`config.mk`:
```
export PLATFORM = ihp-sg13g2
export DESIGN_NAME = nfm_step_ctrl
export DESIGN_NICKNAME = d
export VERILOG_FILES = /design/src/rtl/nfm_step_ctrl.sv
export SDC_FILE = /design/constraint.sdc
export NUM_CORES = 1
export LEC_CHECK = 0
export ABC_AREA = 1
export BUFFER_PORTS_ARGS = -buffer_cell sg13g2_buf_2
export CAP_MARGIN = 25
export CORE_MARGIN = 20
export CORE_UTILIZATION = 50
export CTS_BUF_LIST = sg13g2_buf_4
export CTS_CLUSTER_DIAMETER = 60
export DETAILED_ROUTE_END_ITERATION = 8
export GPL_TIMING_DRIVEN = 0
export PLACE_DENSITY = 0.81
export SKIP_CTS_REPAIR_TIMING = 1
export SYNTH_ARGS = -nofsm -noshare
export SYNTH_HDL_FRONTEND = slang
export SYNTH_SLANG_ARGS = --single-unit
```
`constraint.sdc`:
```
create_clock -name clk -period 1.3 [get_ports clk]
set_input_delay 0.13 -clock clk [delete_from_list [all_inputs] [get_ports clk]]
set_output_delay 0.13 -clock clk [all_outputs]
set_load 0.01 [all_outputs]
```
`src/rtl/nfm_step_ctrl.sv`:
```
// -----------------------------------------------------------------------------
// nfm_step_ctrl
//
// Round sequencer placed directly in front of the nonlinear-function operand
// selector. It takes one fixed-point element per input handshake. It drives the
// selector step code and operand buses, and issues one compute-core round
// (root) or two rounds (softmax, gelu, silu). The round-A result is kept as the
// intermediate operand for round B. The final result is handed downstream with
// a valid/ready handshake. Only one element is in flight at a time.
//
// Mode encoding: 00 softmax, 01 gelu, 10 silu, 11 root.
// Step codes (sel_s): softmax 0 then 1, gelu/silu 2 then 3, root 4.
//
// Optional feature macro: NFM_STEP_STAT_EN
//   When defined, the parameter CNT_WIDTH and two status counter outputs are
//   added:
//     elem_cnt  : counts output handshakes.
//     stall_cnt : counts cycles spent in OUT while out_ready is low.
//   Both counters wrap naturally.
//
// Ports
//   clk, rst_n          clock (rising edge), asynchronous active-low reset
//   cfg_load            load softmax max/sum (honoured only in IDLE)
//   cfg_max, cfg_sum    softmax row max / row sum
//   in_valid, in_ready  element handshake
//   in_mode             element mode
//   in_x                element value
//   in_u                round-B coefficient (gelu/silu)
//   sel_mode            selector mode
//   sel_s               selector step code
//   sel_in0             captured x
//   sel_in1             max register
//   sel_in2             intermediate register
//   sel_in3             sum register
//   sel_u               captured u
//   core_req            one-cycle round start pulse
//   core_ack, core_res  round completion and its result
//   out_valid           result handshake, valid side
//   out_ready           result handshake, ready side
//   out_data            final result
//   busy                high whenever the sequencer is not idle
//   elem_cnt            output handshake count (NFM_STEP_STAT_EN only)
//   stall_cnt           output stall cycle count (NFM_STEP_STAT_EN only)
// -----------------------------------------------------------------------------
module nfm_step_ctrl #(
  parameter int FIX_POINT_WIDTH = 16
`ifdef NFM_STEP_STAT_EN
  ,
  parameter int CNT_WIDTH = 32
`endif
) (
  input  logic                       clk,
  input  logic                       rst_n,
  input  logic                       cfg_load,
  input  logic [FIX_POINT_WIDTH-1:0] cfg_max,
  input  logic [FIX_POINT_WIDTH-1:0] cfg_sum,
  input  logic                       in_valid,
  output logic                       in_ready,
  input  logic [1:0]                 in_mode,
  input  logic [FIX_POINT_WIDTH-1:0] in_x,
  input  logic [FIX_POINT_WIDTH-1:0] in_u,
  output logic [1:0]                 sel_mode,
  output logic [2:0]                 sel_s,
  output logic [FIX_POINT_WIDTH-1:0] sel_in0,
  output logic [FIX_POINT_WIDTH-1:0] sel_in1,
  output logic [FIX_POINT_WIDTH-1:0] sel_in2,
  output logic [FIX_POINT_WIDTH-1:0] sel_in3,
  output logic [FIX_POINT_WIDTH-1:0] sel_u,
  output logic                       core_req,
  input  logic                       core_ack,
  input  logic [FIX_POINT_WIDTH-1:0] core_res,
  output logic                       out_valid,
  input  logic                       out_ready,
  output logic [FIX_POINT_WIDTH-1:0] out_data,
  output logic                       busy
`ifdef NFM_STEP_STAT_EN
  ,
  output logic [CNT_WIDTH-1:0]       elem_cnt,
  output logic [CNT_WIDTH-1:0]       stall_cnt
`endif
);

  localparam logic [1:0] MODE_SOFTMAX = 2'b00;
  localparam logic [1:0] MODE_ROOT    = 2'b11;

  typedef enum logic [2:0] {
    IDLE    = 3'd0,
    ISSUE_A = 3'd1,
    WAIT_A  = 3'd2,
    ISSUE_B = 3'd3,
    WAIT_B  = 3'd4,
    OUT     = 3'd5
  } state_t;

  state_t state;

  // Step code for the first round of a given mode.
  function automatic logic [2:0] step_a(input logic [1:0] mode);
    case (mode)
      MODE_SOFTMAX: step_a = 3'd0;
      MODE_ROOT:    step_a = 3'd4;
      default:      step_a = 3'd2;
    endcase
  endfunction

  // Step code for the second round (root never reaches round B).
  function automatic logic [2:0] step_b(input logic [1:0] mode);
    step_b = (mode == MODE_SOFTMAX) ? 3'd1 : 3'd3;
  endfunction

  // The selector operand buses are the holding registers themselves, so they
  // only move on accept, cfg_load or a round-A result.
  always_ff @(posedge clk or negedge rst_n) begin
    if (!rst_n) begin
      state     <= IDLE;
      in_ready  <= 1'b1;
      busy      <= 1'b0;
      core_req  <= 1'b0;
      out_valid <= 1'b0;
      out_data  <= '0;
      sel_mode  <= 2'b00;
      sel_s     <= 3'd0;
      sel_in0   <= '0;
      sel_in1   <= '0;
      sel_in2   <= '0;
      sel_in3   <= '0;
      sel_u     <= '0;
    end else begin
      core_req <= 1'b0;

      // Config is written before the element latch takes effect, so a
      // cfg_load coinciding with an accept applies to that element.
      if (cfg_load && (state == IDLE)) begin
        sel_in1 <= cfg_max;
        sel_in3 <= cfg_sum;
      end

      case (state)
        IDLE: begin
          if (in_valid) begin
            sel_mode <= in_mode;
            sel_in0  <= in_x;
            sel_u    <= in_u;
            sel_s    <= step_a(in_mode);
            core_req <= 1'b1;
            in_ready <= 1'b0;
            busy     <= 1'b1;
            state    <= ISSUE_A;
          end
        end

        // Any ack seen while issuing belongs to no round and is dropped.
        ISSUE_A: state <= WAIT_A;

        WAIT_A: begin
          if (core_ack) begin
            sel_in2 <= core_res;
            if (sel_mode == MODE_ROOT) begin
              out_data  <= core_res;
              out_valid <= 1'b1;
              state     <= OUT;
            end else begin
              sel_s    <= step_b(sel_mode);
              core_req <= 1'b1;
              state    <= ISSUE_B;
            end
          end
        end

        ISSUE_B: state <= WAIT_B;

        WAIT_B: begin
          if (core_ack) begin
            out_data  <= core_res;
            out_valid <= 1'b1;
            state     <= OUT;
          end
        end

        OUT: begin
          if (out_ready) begin
            out_valid <= 1'b0;
            in_ready  <= 1'b1;
            busy      <= 1'b0;
            state     <= IDLE;
          end
        end

        default: begin
          out_valid <= 1'b0;
          in_ready  <= 1'b1;
          busy      <= 1'b0;
          state     <= IDLE;
        end
      endcase
    end
  end

`ifdef NFM_STEP_STAT_EN
  always_ff @(posedge clk or negedge rst_n) begin
    if (!rst_n) begin
      elem_cnt  <= '0;
      stall_cnt <= '0;
    end else if (state == OUT) begin
      if (out_ready) begin
        elem_cnt <= elem_cnt + CNT_WIDTH'(1);
      end else begin
        stall_cnt <= stall_cnt + CNT_WIDTH'(1);
      end
    end
  end
`endif

endmodule

```
==> impl_metrics.ini, run 1 <==
[drt]
route.metal4.wl_um = 346
wirelength_metal2_um = 10810
dr.pass1.iters = 4
via_per_inst = 5.510
vias = 3372
drt_iter0_drc = 169
postRouteAntennaNets = 0
route.detailed.drc = 0
routed-wl-metal3_um = 7702
wl_um = 18860
wl_per_cell_um = 30.82

[finish]
finish.instance_area_um2 = 10720
syn2layout_area_growth_pct = 34.86
drive_gt1_share_pct = 40.52
fillCellCount = 664
diodes = 0
final_net_count = 698
fin_util_pct = 70.50

[synthesis]
synth.ff_latch_count = 108
synthTopCellsByCount = 108 x dfrbpq_1, 74 x mux2_1, 63 x nand2_1
synth.avg_cell_area_um2 = 24.17
ys_types = 22
syn-num-nets = 417
yosysWarningCount = 1
synth_top_area_share_pct = 66.53
yosysMostFrequentCell = dfrbpq_1
yosys-top-cells-area = dfrbpq_1 67%, mux2_1 17%, nand2_1 5.7%, nand3_1 2.5%, mux2_2 1.5%
synth_top_cell_by_area = dfrbpq_1
synth_area_um2 = 7953
syn_inst = 329
seq_area_frac_synth_pct = 66.53
synth-main-ff-cell = dfrbpq_1

[die]
num_io_pins = 193
chipHeight_um = 166.1
tap_cells = 0
die_area_um2 = 27590
rows = 32
core-area_um2 = 15210
start_util_pct = 52.28
chipWidth_um = 166.1

[critical_path]
rrSetupSlack_ns = 0.08
worstPathRequired_ns = 1.47
path_cells = nor2_2, nand2_2, nor2_2, buf_8, buf_2, mux2_1
cp_slowest_cell = dfrbpq_2
rr_startpoint = state[0]$_DFFE_PN0P_
path_class = flip-flop to flip-flop
crit_path_start_kind = flip-flop
critPathMaxStageDelay_ns = 0.23
ff2ff_path_depth = 6
critPathMaxFanout = 8
crit_path_end_kind = flip-flop
r2r-end = sel_in2[12]$_DFFE_PN0P_
crit_arrival_ns = 1.39
path_common_cell = nor2_2

[place]
port_buffers = 192
dp_slack_ns = -0.3957
placed_area_um2 = 9927
hpwlAfterDp_um = 15100
gp_congestion = 0.5965

[clock_tree]
clockBufferDepth = 2
clk_latency_ns = 0.29
cts_buffers = 17
clkTransAtPathRegs_ns = 0.05
cts_sinks = 108
h-tree-depth = 4
clockRootBuffer = buf_4
cts_tree = built

[timing]
fin_hold_ws_ns = 0.02462
finalSetupViolCount = 0
maxSlewViolCount = 0
fin_crit_ns = 1.216
tightestPinTransition_ns = 0.2393
fin_ws_ns = 0.08385
fin_crit_sh_pct = 93.55
relSlewSlack_pct = 90.46
grt_setup_unrepaired = no
fin_skew_ns = 0.009225
drv_fanout = 1
clock.fmax_mhz = 822.3
final-hold-violation-count = 0

[pwr]
finalPower_mw = 12.53
peakVddDrop_uv = 28320
power.density_nw_per_um2 = 1168
leakagePower_nw = 368.2

[worst_hold_path]
hp-class = primary input to flip-flop
holdPathEnd = out_data[5]$_DFFE_PN0P_
hold_path_depth = 3
worstHoldStart = core_res[5]

[global_routing]
grt_pass1_wl_um = 26810
antenna_found_initial = 0
grt_max_degree = 17
grt.total_usage_pct = 8.778
grt_overflow = 0
grt_pass1_vias = 3510

[run]
cap_viol_max_count = 0

[run_status]
failed_checks = fanout limit
status = complete, but fails checks
routing by layer:
metal   vias up  part of all wire, %  global-route usage, %
Metal1     1760                    -                      -
Metal2     1564                   57                  22.91
Metal3       48                   41                  13.34
Metal4        0                  1.8                      0
Metal5        -                    0                      0
worst max-delay path, delay by kind of cell (launching register included):
family / cells / cell delay [ns]
simple gates: 3 / 0.40
buf+inv: 2 / 0.28
flops: 1 / 0.23
mux: 1 / 0.19
flip-flops by register name, indices dropped and copies added (netlist names):
name	cells
busy	1
core_req	1
in_ready	1
out_data	16
out_valid	1
sel_in0	16
sel_in1	16
sel_in2	16
sel_in3	16
sel_mode	2
sel_s	3
sel_u	16
state	3
how the worst max path moves through the flow:
| stage | to | slack (ns) | startpoint | cells past startpoint |
|---|---|---|---|---|
| 3_5_place_dp | sel_u[13]$_DFFE_PN0P_ | -0.40 | state[1]$_DFFE_PN0P_ | 9 |
| 6_report | sel_in2[12]$_DFFE_PN0P_ | 0.08 | state[0]$_DFFE_PN0P_ | 6 |
| 2_1_floorplan | sel_in2[10]$_DFFE_PN0P_ | 0.31 | state[2]$_DFFE_PN0P_ | 5 |
| 4_1_cts | sel_u[13]$_DFFE_PN0P_ | -0.40 | state[1]$_DFFE_PN0P_ | 9 |
| 5_1_grt | sel_in3[7]$_DFFE_PN0P_ | 0.005 | state[1]$_DFFE_PN0P_ | 7 |
| 3_3_place_gp | sel_in3[0]$_DFFE_PN0P_ | -0.33 | rst_n | 1 |
cells in the final DEF (no fill, tap or decap), drive strengths merged:
cell type	Yosys	routed
dfrbpq	108	108
mux2	80	80
nor3	3	3
and2	1	1
a21oi	4	4
nor2b	1	1
inv	12	16
o21ai	6	6
dlygate4sd3	0	23
buf	13	269
nand3	22	22
xor2	1	1
nor2	12	12
nand2	66	66
cell type report:
class                           instances  area [µm²]  area share (%)
Clock buffer                           17       246.8           2.301
Timing Repair Buffer                  262        2498           23.30
Clock inverter                          4       21.77          0.2030
Buffer                                 13       181.4           1.692
Inverter                               12       70.76          0.6598
Sequential cell                       108        5296           49.38
Multi-Input combinational cell        196        2410           22.47
per-stage QoR:
step / cells / setup TNS, ns
finish: 612 / 0
global route: 612 / 0
CTS: 574 / -8.570
detailed placement: 553 / -8.062
global placement: 521 / -33.56
floorplan: 329 / 0
power by group:
group	internal [mW]	switching (mW)
clock network	0.488	0.673
registers	6.74	0.580
logic	2.21	1.84
logic make-up (layout without fill, tap and decap cells):
| group | Yosys count | count (layout) | share of synthesized area, % |
|---|---|---|---|
| buf+inv | 25 | 308 | 3.171 |
| simple gates | 105 | 105 | 10.52 |
| xor+xnor | 1 | 1 | 0.1825 |
| mux | 80 | 80 | 18.39 |
| compound gates | 10 | 10 | 1.209 |
| flops | 108 | 108 | 66.53 |
Power figures use the tool's default switching activity.
==> inputs of run 2 (changes only) <==
CORE_UTILIZATION = 49   (was 50)
CTS_BUF_LIST = default   (was sg13g2_buf_4)
CTS_CLUSTER_DIAMETER = default   (was 60)
PLACE_DENSITY = 0.8   (was 0.81)
==> impl_metrics.ini, run 2 (synthesis results as in run 1) <==
[die]
die_area_um2 = 28020
tap_cells = 0
rows = 32
num_io_pins = 193
start_util_pct = 51.69
core-area_um2 = 15390
chipWidth_um = 167.4
chipHeight_um = 167.4

[timing]
final-hold-violation-count = 0
clock.fmax_mhz = 815.3
finalSetupViolCount = 0
relSlewSlack_pct = 90.18
fin_crit_sh_pct = 94.35
fin_crit_ns = 1.227
drv_fanout = 1
maxSlewViolCount = 0
fin_ws_ns = 0.07345
tightestPinTransition_ns = 0.2462
fin_skew_ns = 0.009400

[finish]
diodes = 0
syn2layout_area_growth_pct = 48.73
drive_gt1_share_pct = 37.07
layout.area.seq_um2 = 5296
final_net_count = 755
fillCellCount = 576
final_common_cell = buf_2
layout_common_cells = 203 x buf_2, 105 x dfrbpq_1, 83 x dlygate4sd3_1, 74 x mux2_1, 63 x nand2_1
finish.instance_area_um2 = 11830
multi_input_area_um2 = 2410

[critical_path]
crit_path_start_kind = flip-flop
path_delay_family = buffers and inverters
cp_slowest_cell = dfrbpq_2
critPathMaxStageDelay_ns = 0.22
rr_startpoint = state[1]$_DFFE_PN0P_
path_cells = inv_4, buf_2, nand3_1, buf_1, buf_4, buf_2, mux2_1
worstPathRequired_ns = 1.51
cp_num_buf_inv = 5
path_common_cell = buf_2
crit_arrival_ns = 1.44
critPathLaunch = state[1]$_DFFE_PN0P_
crit_path_end_kind = flip-flop
path_class = flip-flop to flip-flop
critPathMaxFanout = 8

[clock_tree]
clockRootBuffer = buf_4
cts_buffers = 17
cts_tree = built
h-tree-depth = 4
cts_sinks = 108
clockBufferDepth = 2
clk_latency_ns = 0.34
clkTransAtPathRegs_ns = 0.04

[global_routing]
grt_max_degree = 17
grt.total_usage_pct = 8.448
grt_overflow = 0
antenna_found_initial = 0
grt_pass1_wl_um = 26090
grt_pass1_vias = 3482

[run_status]
failed_checks = fanout limit
status = complete, but fails checks

[drt]
wl_per_cell_um = 30.63
drt_iter0_drc = 228
dr.pass1.iters = 4
vias = 3622
route.detailed.drc = 0
postRouteAntennaNets = 0
via_per_inst = 5.414
wl_um = 20490

[pwr]
seqPwrFrac_pct = 55.5
power.density_nw_per_um2 = 1120
cell_internal_pwr_mw = 9.992
finalPower_mw = 13.25
pwr-share-comb_pct = 31.6
peakVddDrop_uv = 19390
p_switching_mw = 3.259
leakagePower_nw = 342.5
swShare_pct = 24.59
clockPowerShare_pct = 12.9

[place]
port_buffers = 192
dp_slack_ns = -0.3592
hpwlAfterDp_um = 14610
gp_congestion = 0.5914
placed_area_um2 = 9919

[worst_hold_path]
worstHoldStart = out_ready
hp-class = primary input to flip-flop

[run]
cap_viol_max_count = 0
==> run 2: final timing paths <==
| path | endpoint | slack (ns) | cells past startpoint |
|---|---|---|---|
| worst max-delay path | sel_in1[7]$_DFFE_PN0P_ | 0.07 | 7 |
| worst min-delay path | state[0]$_DFFE_PN0P_ | 0.10 | 6 |
| worst max register to register | sel_in1[7]$_DFFE_PN0P_ | 0.07 | 7 |
| worst min register to register | busy$_DFFE_PN0P_ | 0.30 | 2 |
| max in group asynchronous | out_data[13]$_DFFE_PN0P_ | 0.30 | 5 |
| min in group asynchronous | sel_u[1]$_DFFE_PN0P_ | 0.16 | 2 |
==> run 2: cell type report <==
cell class	instances	share of cell area, %
buffer	13	1.534
multi-input combinational	196	20.37
inverter	12	0.5982
clock buffer	17	3.313
sequential	108	44.78
timing repair buffer	319	29.22
clock inverter	4	0.1841
==> run 2: layer usage <==
layer | track usage, % | routed length [µm]
Metal2 | 21.51 | 12110
Metal3 | 13.25 | 8170
Metal4 | 0 | 207
Metal5 | 0 | 0
==> run 2: metrics by stage <==
stage / hold WS, ns / utilization, % / TNS (ns) / cells
2_1_floorplan: 0.2270 / - / 0 / 329
3_3_place_gp: 0.2755 / 63.01 / -34.49 / 521
3_5_place_dp: 0.2776 / 64.47 / -8.113 / 552
4_1_cts: -0.03765 / 67.16 / -8.092 / 573
5_1_grt: 0.09748 / 76.88 / -0.05359 / 669
6_report: 0.1026 / 76.88 / 0 / 669
==> run 2: worst min-delay path, stage by stage <==
cell     delay, ns
buf_2         0.05
inv_1         0.03
nand2_1       0.03
nor2_1        0.05
inv_1         0.05
nand2_1       0.05
==> run 2: power groups by stage <==
stage / clock network [mW] / logic [mW] / registers, mW
after global routing: 1.85 / 4.54 / 7.48
final: 1.71 / 4.19 / 7.35
after CTS: 1.74 / 3.92 / 7.33
after detailed placement: 0 / 3.91 / 7.37
after floorplan: 0 / 1.73 / 7.58
after global placement: 0 / 3.74 / 7.32
==> inputs of run 3 (changes only) <==
GPL_TIMING_DRIVEN = 1   (was 0)
REMOVE_ABC_BUFFERS = 1   (was default)
==> impl_metrics.ini, run 3 (synthesis results as in run 1) <==
[critical_path]
crit_arrival_ns = 1.38
path_cells = nor2_2, nand2_2, nor2_2, buf_2, mux2_2
path_class = flip-flop to flip-flop
worstPathRequired_ns = 1.52
cp_slowest_cell = dfrbpq_1
crit_path_end_kind = flip-flop
path_common_cell = nor2_2
critPathMaxFanout = 8
crit_path_start_kind = flip-flop
critPathMaxStageDelay_ns = 0.25

[clock_tree]
cts_sinks = 108
clk_latency_ns = 0.34
clockRootBuffer = buf_4
clockBufferDepth = 2
clkTransAtPathRegs_ns = 0.04
h-tree-depth = 4
cts_buffers = 17
cts_tree = built

[finish]
drive_gt1_share_pct = 35.67
final_common_cell = buf_2
final_net_count = 742
fin_cells = 656
layout.area.seq_um2 = 5291
diodes = 0
layout_common_cells = 202 x buf_2, 108 x dfrbpq_1, 83 x dlygate4sd3_1, 74 x mux2_1, 63 x nand2_1
syn2layout_area_growth_pct = 46.31
fillCellCount = 567
multi_input_area_um2 = 2410
finish.instance_area_um2 = 11640

[run_status]
failed_checks = fanout limit
status = complete, but fails checks

[timing]
clock.fmax_mhz = 858.4
drv_fanout = 1
grt_setup_unrepaired = no
fin_crit_ns = 1.165
fin_crit_sh_pct = 89.61
relSlewSlack_pct = 90.89
fin_skew_ns = 0.004356
maxSlewViolCount = 0
finalSetupViolCount = 0
final-hold-violation-count = 0
tightestPinTransition_ns = 0.2284

[place]
port_buffers = 192
hpwlAfterDp_um = 14730
placed_area_um2 = 9867
gp_congestion = 0.5844
dp_cells = 552

[drt]
wl_um = 20310
drt_iter0_drc = 151
route.metal4.wl_um = 325
vias = 3621
postRouteAntennaNets = 0
wirelength_metal2_um = 11420
wl_per_cell_um = 30.95
via_per_inst = 5.520
routed-wl-metal3_um = 8529
dr.pass1.iters = 4
route.detailed.drc = 0

[die]
die_area_um2 = 28020
chipHeight_um = 167.4
rows = 32
core-area_um2 = 15390
start_util_pct = 51.69
num_io_pins = 193
tap_cells = 0
chipWidth_um = 167.4

[pwr]
peakVddDrop_uv = 9325
leakagePower_nw = 354.0
power.density_nw_per_um2 = 1121
finalPower_mw = 13.05

[global_routing]
antenna_found_initial = 0
grt_overflow = 0
grt_pass1_vias = 3570
grt_pass1_wl_um = 26190
grt.total_usage_pct = 8.469
grt_max_degree = 17

[worst_hold_path]
hp-class = primary input to async pin

[run]
cap_viol_max_count = 0
-- run 3: cell types whose count changed in the layout (fill, tap and decap cells not counted), sizes merged --
cell and delta:
buf -13
-- run 3: final timing paths --
path / slack (ns) / to / depth (start not counted) / startpoint
worst max-delay path: 0.14 / sel_in2[3]$_DFFE_PN0P_ / 5 / state[2]$_DFFE_PN0P_
min in group clk: 0.12 / state[0]$_DFFE_PN0P_ / 6 / out_ready
max in group asynchronous: 0.79 / out_data[8]$_DFFE_PN0P_ / 3 / rst_n
worst max register to register: 0.14 / sel_in2[3]$_DFFE_PN0P_ / 5 / state[2]$_DFFE_PN0P_
worst min-delay path: 0.05 / sel_u[8]$_DFFE_PN0P_ / 1 / rst_n
worst min register to register: 0.29 / out_data[0]$_DFFE_PN0P_ / 2 / out_data[0]$_DFFE_PN0P_
-- run 3: cell type report --
cell class / instances / area share [%]
clock buffers: 17 / 3.368
inverters: 12 / 0.6081
flip-flops and latches: 108 / 45.47
clock inverters: 4 / 0.1871
multi-input cells: 196 / 20.71
repair buffers: 319 / 29.66
-- run 3: metrics by stage --
stage          util (%)  setup slack, ns  hold WS [ns]  TNS (ns)
3_5_place_dp      64.13           0.1404        0.2793         0
2_1_floorplan         -          -0.6327        0.2270    -39.08
3_3_place_gp      64.13           0.1956        0.2752         0
6_report          75.63           0.1351       0.05471         0
5_1_grt           75.63          0.01928       0.03889         0
4_1_cts           66.82           0.1381      -0.03764         0
-- run 3: critical path, delay by kind of cell (launching register included) --
family                 cells  cell delay [ns]
AND/OR/NAND/NOR            3             0.41
flip-flops                 1             0.25
multiplexers               1             0.20
buffers and inverters      1             0.19
-- run 3: metal layers --
layer / up-vias / track usage (%) / share of wire, %
Metal3: 70 / 13.75 / 42
Metal4: 5 / 0 / 1.6
Metal5: - / 0 / 0.16
Metal1: 1845 / - / -
Metal2: 1701 / 20.96 / 56
-- run 3: power breakdown --
part,internal [mW],switching [mW],total (mW)
Sequential,6.75,0.614,7.36
Clock,0.938,0.757,1.70
Combinational,2.15,1.84,3.99
Total,9.84,3.21,13.0
